`config.mk`:
```
export PLATFORM = ihp-sg13g2
export DESIGN_NAME = key_port_flat
export DESIGN_NICKNAME = d
export VERILOG_FILES = /design/src/rtl/key_port_if.sv /design/src/rtl/key_port.sv /design/src/flat_wrapper.sv
export SDC_FILE = /design/constraint.sdc
export NUM_CORES = 1
export LEC_CHECK = 0
export BUFFER_PORTS_ARGS = -buffer_cell sg13g2_buf_2
export CORE_UTILIZATION = 45
export DETAILED_ROUTE_END_ITERATION = 7
export PLACE_DENSITY = 0.79
export SLEW_MARGIN = 40
export SYNTH_ARGS = -nofsm -noshare
export SYNTH_HDL_FRONTEND = slang
export SYNTH_SLANG_ARGS = --single-unit
```
`constraint.sdc`:
```
create_clock -name CLK -period 1.25 [get_ports CLK]
set_input_delay 0.25 -clock CLK [delete_from_list [all_inputs] [get_ports CLK]]
set_output_delay 0.25 -clock CLK [all_outputs]
set_load 0.02 [all_outputs]
```
`src/rtl/key_port_if.sv`:
```
// Bus between the key port and the CPU side: raw switches and event acks in,
// debounced levels, sticky press flags and the interrupt out.
interface key_port_if;
    logic [7:0] nSW;
    logic [7:0] ACK;
    logic [7:0] LEVEL;
    logic [7:0] EVENT;
    logic       IRQ;

    modport master (
        output nSW,
        output ACK,
        input  LEVEL,
        input  EVENT,
        input  IRQ
    );

    modport slave (
        input  nSW,
        input  ACK,
        output LEVEL,
        output EVENT,
        output IRQ
    );
endinterface

```
`src/rtl/key_port.sv`:
```
// Eight-key debouncer: synchronizes active-low switches, accepts a level change only
// after STABLE consecutive disagreeing ticks, and latches sticky press events.
module key_port #(
    parameter int TICK_DIV = 16500,
    parameter int STABLE   = 4
) (
    input  logic        CLK,
    input  logic        nRESET,
    key_port_if.slave   bus
);

    localparam int PW = (TICK_DIV > 1) ? $clog2(TICK_DIV) : 1;
    localparam int CW = $clog2(STABLE) + 1;
    localparam logic [PW-1:0] LAST_COUNT  = PW'(TICK_DIV - 1);
    localparam logic [CW-1:0] LAST_STABLE = CW'(STABLE - 1);

    logic [7:0]    sync1;
    logic [7:0]    sync2;
    logic [7:0]    s;
    logic [PW-1:0] presc;
    logic          tick;
    logic [CW-1:0] cnt     [8];
    logic [CW-1:0] cnt_nxt [8];
    logic [7:0]    level;
    logic [7:0]    level_nxt;
    logic [7:0]    event_q;
    logic [7:0]    event_nxt;

    // Synchronizer resets to the released (high) state so no press is seen at reset.
    assign s    = ~sync2;
    assign tick = (presc == LAST_COUNT);

    always_ff @(posedge CLK or negedge nRESET) begin
        if (!nRESET) begin
            sync1 <= 8'hFF;
            sync2 <= 8'hFF;
            presc <= '0;
        end else begin
            sync1 <= bus.nSW;
            sync2 <= sync1;
            presc <= tick ? '0 : presc + PW'(1);
        end
    end

    always_comb begin
        level_nxt = level;
        for (int i = 0; i < 8; i++) begin
            cnt_nxt[i] = cnt[i];
            if (tick) begin
                if (s[i] == level[i]) begin
                    cnt_nxt[i] = '0;
                end else if (cnt[i] == LAST_STABLE) begin
                    level_nxt[i] = s[i];
                    cnt_nxt[i]   = '0;
                end else begin
                    cnt_nxt[i] = cnt[i] + CW'(1);
                end
            end
        end
        // A fresh press outranks an ACK arriving on the same edge.
        event_nxt = (level_nxt & ~level) | (event_q & ~bus.ACK);
    end

    always_ff @(posedge CLK or negedge nRESET) begin
        if (!nRESET) begin
            level   <= 8'h00;
            event_q <= 8'h00;
            for (int i = 0; i < 8; i++) begin
                cnt[i] <= '0;
            end
        end else begin
            level   <= level_nxt;
            event_q <= event_nxt;
            for (int i = 0; i < 8; i++) begin
                cnt[i] <= cnt_nxt[i];
            end
        end
    end

    assign bus.LEVEL = level;
    assign bus.EVENT = event_q;
    assign bus.IRQ   = |event_q;

endmodule

```
`src/flat_wrapper.sv`:
```
// flat-port wrapper written by rule: the top's interface ports become plain ports
module key_port_flat 
#(
    parameter int TICK_DIV = 16500,
    parameter int STABLE   = 4
)
  (CLK, nRESET, bus_nSW, bus_ACK, bus_LEVEL, bus_EVENT, bus_IRQ);
  key_port_if bus_i ();
  input  logic CLK;
  input  logic nRESET;
  input wire logic [$bits(bus_i.nSW)-1:0] bus_nSW;
  input wire logic [$bits(bus_i.ACK)-1:0] bus_ACK;
  output wire logic [$bits(bus_i.LEVEL)-1:0] bus_LEVEL;
  output wire logic [$bits(bus_i.EVENT)-1:0] bus_EVENT;
  output wire logic [$bits(bus_i.IRQ)-1:0] bus_IRQ;
  assign bus_i.nSW = bus_nSW;
  assign bus_i.ACK = bus_ACK;
  assign bus_LEVEL = bus_i.LEVEL;
  assign bus_EVENT = bus_i.EVENT;
  assign bus_IRQ = bus_i.IRQ;
  key_port #(.TICK_DIV(TICK_DIV), .STABLE(STABLE)) u_core (.CLK(CLK), .nRESET(nRESET), .bus(bus_i));
endmodule
```
==> results_dict.tcl, run 1 <==
set metrics [dict create \
    syn_nets 300 \
    diodes 0 \
    setup_viol_count_final 0 \
    rsz0062_at_grt "true" \
    leakage_nw 375 \
    cpPeakStageDelay_ns 0.20 \
    hp-class "in -> reg" \
    grt_max_degree 17 \
    syn-cell-area_sq_um 5730 \
    max_freq_mhz 838 \
    cts_tree "built" \
    worst_slew_pin_slew_ns 0.222 \
    path_cells "or4_1, or4_1, buf_2, buf_8, nor4_2, mux2_1" \
    muxShareOfSynthArea 0.0285 \
    core_area_sq_um 12300 \
    yosysTopAreaCellShare 0.607 \
    switching_share 0.137 \
    combPwrFrac 0.023 \
    clockPowerShare 0.331 \
    ioPinCount 35 \
    area_growth_pct 23.4 \
    layout-drive-gt1-share 0.232 \
    seqCellArea_sq_um 3490 \
    maxSlewHeadroom 0.911 \
    critPathMostFrequentCell "or4_1" \
    routed_wl_microns 8680 \
    clkSlewWorstSetupHoldPaths_ns 0.03 \
    multiInputGateArea_sq_um 2040 \
    drv_slew 0 \
    nets 404 \
    drv_fanout 1 \
    whs_ns 0.0933 \
    yosys_warnings 1 \
    violations "max-fanout violations" \
    final_hold_viol_count 0 \
    grt_pass1_vias 2283 \
    synth_comb_area_leader "simple AND/OR/NAND/NOR gates" \
    viasPerCell 5.68 \
    crit_fanout 8 \
    p_switching_mw 0.653 \
    min_path_cells 3 \
    period_share 0.955 \
    setup_tns_ns 0 \
    drc 0 \
    antenna_found_initial 0 \
    htreeDepth 4 \
    cts_buffers 17 \
    ys_seq_elements 71 \
    row_count 29 \
    vias 2233 \
    die-area_sq_um 21800 \
    seqPwrFrac 0.646 \
    r2r-end "u_core.bus.LEVEL[1]$_DFF_PN0_" \
    grt_first_pass_wirelength_microns 13800 \
    tap_cells 0 \
    timing.final.ws_setup_ns 0.0562 \
    ys_seq_area_frac 0.607 \
    power_mw 4.76 \
    cp-startpoint "u_core.presc[2]$_DFF_PN0_" \
    crit_arrival_ns 1.41 \
    cp-start-kind "flop" \
    vdd_drop_max_v 0.0139 \
    port_buffers 34 \
    yosys.area_share.simple 0.187 \
    ys_types 26 \
    rrSetupSlack_ns 0.06 \
    clk_latency_ns 0.34 \
    track_usage 0.0573 \
    first_pass_iters 4 \
    min_to "u_core.bus.EVENT[0]$_DFF_PN0_" \
    critPathKind "reg -> reg" \
    finClkSkew_ns 0.00563 \
    maxCapViolations 0 \
    grt-ovfl-total 0 \
    final_common_cell "dfrbpq_1" \
    end_kind "flop" \
    status "complete, but fails checks" \
    cts_root_buf "buf_4" \
    clockBufferDepth 2 \
    syn_inst 282 \
    die_x_microns 148 \
    drt_iter0_drc 151 \
    p_per_area_nw_per_um2 673 \
    synth_compound_area_frac 0.0764 \
    gp_congestion 0.454 \
    ys_top_cells_by_area "dfrbpq_1 (61%), a21o_1 (5.1%), xnor2_1 (3.8%)" \
    synth_top_area_cell "dfrbpq_1" \
    cts.sinks 71 \
    postSynthAreaPerCell_sq_um 20.3 \
    dp_slack_ns 0.00851 \
    reg2reg_depth 6 \
    crit_required_ns 1.47 \
    min_period_ns 1.19 \
    fin_util 0.574 \
    post-dp-hpwl_microns 6380 \
    crit_slowest_cell "or4_1" \
    min_from "bus_ACK[0]" \
    start_util 0.465 \
    ant_nets 0 \
    synth_xor_area_frac 0.0558 \
    wire_per_inst_microns 22.1 \
    n_fill_cell 630 \
    final_cell_mix "dfrbpq_1 (67), buf_2 (47), inv_1 (36), buf_1 (32), a21o_1 (23)" \
    die_h_microns 148 \
    r2r-start "u_core.presc[2]$_DFF_PN0_" \
    intPower_mw 4.11 \
]
==> synth_stat cells (all sizes together) <==
library cell and n:
a21o 23, dfrbpq 71, nand3 4, and2 1, inv 27, or2 1, xor2 7, a21oi 8
nor4 18, o21ai 8, and4 1, and3 1, nor2b 16, or4 10, nand2 20, nand4 5
nor3 9, mux2 9, buf 10, nor2 18, xnor2 15
==> cell type report <==
| type | instances | area share |
|---|---|---|
| Inverter | 27 | 0.0208 |
| Sequential cell | 71 | 0.493 |
| Clock inverter | 9 | 0.00693 |
| Timing Repair Buffer | 95 | 0.136 |
| Multi-Input combinational cell | 174 | 0.288 |
| Clock buffer | 17 | 0.0554 |
==> cell families (layout without fill, tap and decap cells) <==
kind of cell,Yosys count,in the layout
compound gates,39,39
simple gates,104,104
flops,71,71
xor+xnor,22,22
buf+inv,37,148
mux,9,9
==> what timing repair did <==
| item | 4_1_cts | 5_1_grt |
|---|---|---|
| pin swaps | 3 | 13 |
| setup endpoints to repair | 8 | 43 |
| gates resized for setup | 1 | 18 |
| hold buffers | 0 | 8 |
| setup buffers | 5 | 3 |
| endpoints found under the hold margin | 0 | 8 |
==> per-layer routing <==
layer	wire, microns	global-route usage
Metal2	5080	0.148
Metal5	0	0
Metal3	3420	0.0879
Metal4	178	0
==> sequential cells by signal, indices dropped and copies added (netlist names) <==
signal	count
u_core.sync2	8
u_core.sync1	8
u_core.cnt	24
u_core.bus.LEVEL	8
u_core.bus.EVENT	8
u_core.presc	15
==> through the flow <==
step	cells	instance area, sq um
4_1_cts	382	6830
6_report	393	7070
2_1_floorplan	282	5730
5_1_grt	393	7070
3_3_place_gp	349	6330
3_5_place_dp	351	6340
==> power groups by stage <==
stage / Clock [mW] / Combinational [mW] / Sequential (mW)
6_report: 1.58 / 0.108 / 3.07
5_1_grt: 1.72 / 0.119 / 3.07
4_1_cts: 1.61 / 0.0931 / 3.07
3_5_place_dp: 0 / 0.0933 / 3.10
3_3_place_gp: 0 / 0.0882 / 3.10
2_1_floorplan: 0 / 0.0246 / 3.10
==> worst max path at each step <==
| stage | endpoint | slack, ns | cells past startpoint |
|---|---|---|---|
| 6_report | u_core.bus.LEVEL[1]$_DFF_PN0_ | 0.06 | 6 |
| 5_1_grt | bus_IRQ | -0.03 | 3 |
| 4_1_cts | u_core.bus.LEVEL[1]$_DFF_PN0_ | 0.002 | 6 |
| 3_5_place_dp | u_core.cnt[13]$_DFFE_PN0P_ | 0.009 | 6 |
| 3_3_place_gp | u_core.cnt[13]$_DFFE_PN0P_ | 0.04 | 6 |
| 2_1_floorplan | u_core.bus.LEVEL[0]$_DFF_PN0_ | 0.08 | 6 |
==> worst max-delay path: cells and delay by family (launching register included) <==
kind | cells | cell delay (ns)
multiplexers | 1 | 0.19
AND/OR/NAND/NOR | 3 | 0.52
flip-flops | 1 | 0.18
buffers and inverters | 2 | 0.20
(Power assumes the default switching activity.)
==> run 2, diff against run 1 <==
- GPL_ROUTABILITY_DRIVEN: default -> 0
- GPL_TIMING_DRIVEN: default -> 0
- SKIP_LAST_GASP: default -> 1
==> run 2 against run 1 <==
The flow finishes with violations (max-fanout violations, negative setup slack). Largest power group unchanged. Sequential power about the same. Register-to-register slack worse by 0.09 ns. Die area unchanged. Utilization up 1.1 points. Power about the same. Hold slack worse by 0.071 ns. Count of clock-buffer cells in the layout unchanged. Combinational power down 12%. Clock skew down 0.00080 ns.
==> results_dict.tcl, run 2 (synthesis gave the netlist of run 1 again) <==
set metrics [dict create \
    grt_max_degree 17 \
    clockPowerShare 0.335 \
    p_switching_mw 0.669 \
    drv_fanout 1 \
    leakage_nw 372 \
    ioPinCount 35 \
    cp-start-kind "flop" \
    power_mw 4.76 \
    timing.final.ws_setup_ns -0.0347 \
    grt_first_pass_wirelength_microns 15700 \
    switching_share 0.140 \
    final_hold_viol_count 0 \
    rrSetupSlack_ns -0.03 \
    ant_nets 0 \
    core_area_sq_um 12300 \
    maxSlewHeadroom 0.905 \
    cp-startpoint "u_core.presc[2]$_DFF_PN0_" \
    period_share 1.03 \
    routed_wl_microns 10100 \
    top_regs "u_core.cnt: 24 flops, u_core.presc: 15 flops" \
    rsz0062_at_grt "true" \
    grt_pass1_vias 2438 \
    largest-register "u_core.cnt" \
    layout-drive-gt1-share 0.250 \
    die_h_microns 148 \
    dp_cells 335 \
    post-dp-hpwl_microns 6890 \
    hp-class "in -> reg" \
    n_fill_cell 610 \
    min_period_ns 1.28 \
    clockBufferDepth 2 \
    end_kind "flop" \
    vdd_drop_max_v 0.00642 \
    setup_viol_count_final 10 \
    largest_reg_flops 24 \
    track_usage 0.0653 \
    start_util 0.465 \
    drt_iter0_drc 170 \
    row_count 29 \
    r2r-end "u_core.cnt[19]$_DFFE_PN0P_" \
    maxCapViolations 0 \
    final_cell_mix "dfrbpq_1 (62), buf_2 (38), inv_1 (36), buf_1 (32), buf_8 (25)" \
    intPower_mw 4.09 \
    final_common_cell "dfrbpq_1" \
    htreeDepth 4 \
    placed_cell_area_sq_um 6170 \
    p_per_area_nw_per_um2 661 \
    worst_slew_pin_slew_ns 0.238 \
    first_pass_iters 4 \
    tap_cells 0 \
    grt-ovfl-total 0 \
    cts.sinks 71 \
    path_cells "or4_1, or4_1, buf_8, buf_1, buf_2, buf_8, nor3_1, o21ai_1" \
    nets 399 \
    r2r-start "u_core.presc[2]$_DFF_PN0_" \
    instances_no_fill 388 \
    fin_area_sq_um 7200 \
    wire_per_inst_microns 25.9 \
    cts_tree "built" \
    area_growth_pct 25.8 \
    max_freq_mhz 778 \
    cts_buffers 17 \
    finClkSkew_ns 0.00483 \
    port_buffers 34 \
    crit_path_end "u_core.cnt[19]$_DFFE_PN0P_" \
    cts_root_buf "buf_4" \
    die_x_microns 148 \
    diodes 0 \
    reg2reg_depth 8 \
    violations "max-fanout violations, negative setup slack" \
    die-area_sq_um 21800 \
    status "complete, but fails checks" \
    cpPeakStageDelay_ns 0.20 \
    critPathKind "reg -> reg" \
    crit_fanout 8 \
    drv_slew 0 \
    combPwrFrac 0.020 \
    crit_required_ns 1.46 \
    antenna_found_initial 0 \
    vias 2340 \
    clk_latency_ns 0.33 \
    drc 0 \
    viasPerCell 6.03 \
    clkSlewWorstSetupHoldPaths_ns 0.03 \
    crit_slowest_cell "or4_1" \
    seqPwrFrac 0.646 \
    crit_arrival_ns 1.50 \
]
==> run 2: cell types whose count changed in the layout (fill, tap and decap cells not counted), sizes merged <==
cell,previous run,this run
dlygate4sd3,8,5
buf,104,102
==> run 2: per-stage QoR <==
step	setup TNS (ns)	setup WS (ns)	util	hold slack [ns]
2_1_floorplan	0	0.0815	-	0.184
3_3_place_gp	-8.19	-0.128	0.490	0.184
3_5_place_dp	-5.04	-0.256	0.501	0.184
4_1_cts	-0.485	-0.0757	0.555	0.00626
5_1_grt	-1.68	-0.107	0.585	-0.0103
6_report	-0.117	-0.0347	0.585	0.0225
==> run 2: metal layers <==
metal / vias to the layer above / share of wire / GRT usage / routed length, microns
Metal5: - / 0 / 0 / 0
Metal4: 0 / 0.049 / 0 / 492
Metal3: 63 / 0.38 / 0.0916 / 3820
Metal2: 1045 / 0.57 / 0.180 / 5740
Metal1: 1232 / - / - / -
==> run 2: worst min path at each step <==
| stage | start | cells past startpoint | slack, ns | end |
|---|---|---|---|---|
| 2_1_floorplan | u_core.sync1[0]$_DFF_PN1_ | 0 | 0.18 | u_core.sync2[0]$_DFF_PN1_ |
| 3_3_place_gp | u_core.sync1[4]$_DFF_PN1_ | 0 | 0.18 | u_core.sync2[4]$_DFF_PN1_ |
| 3_5_place_dp | u_core.sync1[4]$_DFF_PN1_ | 0 | 0.18 | u_core.sync2[4]$_DFF_PN1_ |
| 4_1_cts | bus_nSW[3] | 2 | 0.006 | u_core.sync1[3]$_DFF_PN1_ |
| 5_1_grt | bus_nSW[0] | 2 | -0.01 | u_core.sync1[0]$_DFF_PN1_ |
| 6_report | bus_nSW[0] | 2 | 0.02 | u_core.sync1[0]$_DFF_PN1_ |
==> run 2: power groups by stage <==
| stage | Combinational [mW] | Sequential [mW] | Clock (mW) |
|---|---|---|---|
| 6_report | 0.0952 | 3.08 | 1.59 |
| 5_1_grt | 0.107 | 3.07 | 1.72 |
| 4_1_cts | 0.0860 | 3.07 | 1.62 |
| 3_5_place_dp | 0.0855 | 3.10 | 0 |
| 3_3_place_gp | 0.0727 | 3.10 | 0 |
| 2_1_floorplan | 0.0246 | 3.10 | 0 |
==> run 2: timing repair <==
| item | 4_1_cts | 5_1_grt |
|---|---|---|
| hold buffers | 0 | 5 |
| setup endpoints to repair | 34 | 43 |
| pin swaps | 12 | 18 |
| setup buffers | 9 | 14 |
| gates resized for setup | 27 | 21 |
| endpoints found under the hold margin | 0 | 5 |
==> run 2: area by class of cell <==
cell class | instances | area (sq um) | area share
Clock inverter | 9 | 49.0 | 0.00680
Sequential cell | 71 | 3490 | 0.485
Inverter | 27 | 147 | 0.0204
Clock buffer | 17 | 392 | 0.0544
Buffer | 9 | 181 | 0.0252
Multi-Input combinational cell | 174 | 2070 | 0.287
Timing Repair Buffer | 81 | 869 | 0.121
==> run 2: worst max-delay path: cells and delay by family, from the launching register on <==
family	cells	cell delay (ns)
DFF	1	0.18
and+or+nand+nor	3	0.53
AOI/OAI and AO/OA	1	0.08
buffers and inverters	4	0.38
==> run 3, diff against run 2 <==
- PLACE_DENSITY: 0.79 -> 0.77
- SLEW_MARGIN: 40 -> default
- clock period: 1.25 -> 1.5 ns (I/O delays scaled with it)
==> run 3 against run 2 <==
Critical path depth shrank 1. Hold slack gained 0.041 ns. First-iteration DRC count shrank 38%. Setup slack gained 0.11 ns. Utilization shrank 4.6 points. Critical path type unchanged. Clock skew grew 0.0013 ns. Via count shrank 4.8%. Global-route usage shrank 0.074 points. The flow finishes with violations (max-fanout violations).
==> results_dict.tcl, run 3 (synthesis gave the netlist of run 1 again) <==
set metrics [dict create \
    clk_latency_ns 0.34 \
    die_x_microns 148 \
    ioPinCount 35 \
    switching_share 0.142 \
    cts_root_buf "buf_4" \
    finClkSkew_ns 0.00614 \
    crit_required_ns 1.72 \
    path_cells "or4_1, or4_1, buf_4, buf_8, buf_2, nor4_2, mux2_1" \
    layout-drive-gt1-share 0.202 \
    reg2reg_depth 7 \
    vdd_drop_max_v 0.00593 \
    maxSlewHeadroom 0.902 \
    min_period_ns 1.43 \
    power_mw 3.97 \
    drv_fanout 1 \
    final_hold_viol_count 0 \
    viasPerCell 6.17 \
    maxCapViolations 0 \
    diodes 0 \
    p_per_area_nw_per_um2 597 \
    status "complete, but fails checks" \
    clockPowerShare 0.337 \
    cp-start-kind "flop" \
    htreeDepth 4 \
    drc 0 \
    final_cell_mix "dfrbpq_1 (71), buf_2 (41), inv_1 (36), a21o_1 (23), nand2_1 (20)" \
    crit_arrival_ns 1.64 \
    port_buffers 34 \
    cts.sinks 71 \
    cts_buffers 17 \
    nets 372 \
    top_regs "u_core.cnt: 24 flops, u_core.presc: 15 flops" \
    cts_tree "built" \
    largest_reg_flops 24 \
    cpPeakStageDelay_ns 0.22 \
    start_util 0.465 \
    intPower_mw 3.40 \
    core_area_sq_um 12300 \
    clkSlewWorstSetupHoldPaths_ns 0.03 \
    max_freq_mhz 702 \
    min_path_cells 2 \
    combPwrFrac 0.018 \
    setup_viol_count_final 0 \
    area_growth_pct 15.9 \
    grt-ovfl-total 0 \
    rrSetupSlack_ns 0.07 \
    grt_pass1_vias 2329 \
    first_pass_iters 4 \
    hp-class "in -> reg" \
    final_common_cell "dfrbpq_1" \
    tap_cells 0 \
    p_switching_mw 0.561 \
    worst_slew_pin_slew_ns 0.245 \
    track_usage 0.0645 \
    crit_fanout 8 \
    die_h_microns 148 \
    seqPwrFrac 0.646 \
    critPathKind "reg -> reg" \
    ant_nets 0 \
    rsz0062_at_grt "true" \
    drt_iter0_drc 105 \
    violations "max-fanout violations" \
    row_count 29 \
    leakage_nw 392 \
    antenna_found_initial 0 \
    largest-register "u_core.cnt" \
    crit_slowest_cell "dfrbpq_1" \
    grt_max_degree 17 \
    clockBufferDepth 2 \
    routed_wl_microns 9370 \
    die-area_sq_um 21800 \
    critPathMostFrequentCell "or4_1" \
    timing.final.ws_setup_ns 0.0748 \
    wire_per_inst_microns 26.0 \
    vias 2228 \
    end_kind "flop" \
    drv_slew 0 \
    period_share 0.950 \
    dp_slack_ns -0.0110 \
    grt_first_pass_wirelength_microns 15300 \
    post-dp-hpwl_microns 6810 \
]
## run 3: cell count changes in the layout (fill, tap and decap cells not counted), sizes merged
cell,previous run,this run
buf,102,80
dlygate4sd3,5,0
## run 3: path summary, 6_finish.rpt
kind	startpoint	endpoint
max	u_core.presc[2]$_DFF_PN0_	u_core.bus.LEVEL[1]$_DFF_PN0_
min	bus_nSW[4]	u_core.sync1[4]$_DFF_PN1_
max reg2reg	u_core.presc[2]$_DFF_PN0_	u_core.bus.LEVEL[1]$_DFF_PN0_
min reg2reg	u_core.sync1[6]$_DFF_PN1_	u_core.sync2[6]$_DFF_PN1_
max in group asynchronous	nRESET	u_core.sync2[2]$_DFF_PN1_
min in group asynchronous	nRESET	u_core.presc[9]$_DFF_PN0_
## run 3: final cells by class
| class | instances | area (sq um) |
|---|---|---|
| clock inverter | 9 | 49.0 |
| fill | 657 | 5680 |
| buffer | 10 | 111 |
| multi-input combinational | 174 | 2000 |
| timing repair buffer | 53 | 459 |
| inverter | 27 | 147 |
| clock buffer | 17 | 392 |
| sequential | 71 | 3480 |
## run 3: power by group through the flow
stage	sequential [mW]	combinational, mW	clock, mW
2_1_floorplan	2.59	0.0205	0
3_3_place_gp	2.59	0.0607	0
3_5_place_dp	2.59	0.0709	0
4_1_cts	2.56	0.0711	1.36
5_1_grt	2.56	0.0791	1.45
6_report	2.56	0.0705	1.33
## run 3: layer usage
| metal | vias up | global-route usage | wire length [microns] |
|---|---|---|---|
| Metal2 | 1001 | 0.178 | 5300 |
| Metal1 | 1175 | - | - |
| Metal4 | 0 | 0.00190 | 341 |
| Metal5 | - | 0 | 0 |
| Metal3 | 52 | 0.0888 | 3730 |
## run 3: stage by stage
stage	hold slack, ns	area [sq um]	util	cells	TNS, ns
final	0.0632	6640	0.539	361	0
after global routing	0.0321	6640	0.539	361	-0.0133
after CTS	0.0500	6620	0.537	361	0
after detailed placement	0.185	6170	0.501	335	-0.0419
after global placement	0.185	6030	0.490	316	0
after floorplan	0.184	5730	-	282	0
## run 3: timing repair
action / CTS / global route
resized for setup: 2 / 4
pin swaps: 0 / 4
endpoints found under the setup margin: 6 / 14
setup buffers: 0 / 0
hold buffers: 0 / 0
## run 3: critical path: cells and delay by family, from the launching register on
kind	cells	cell delay, ns
muxes	1	0.20
and+or+nand+nor	3	0.56
DFF	1	0.22
buffers and inverters	3	0.32
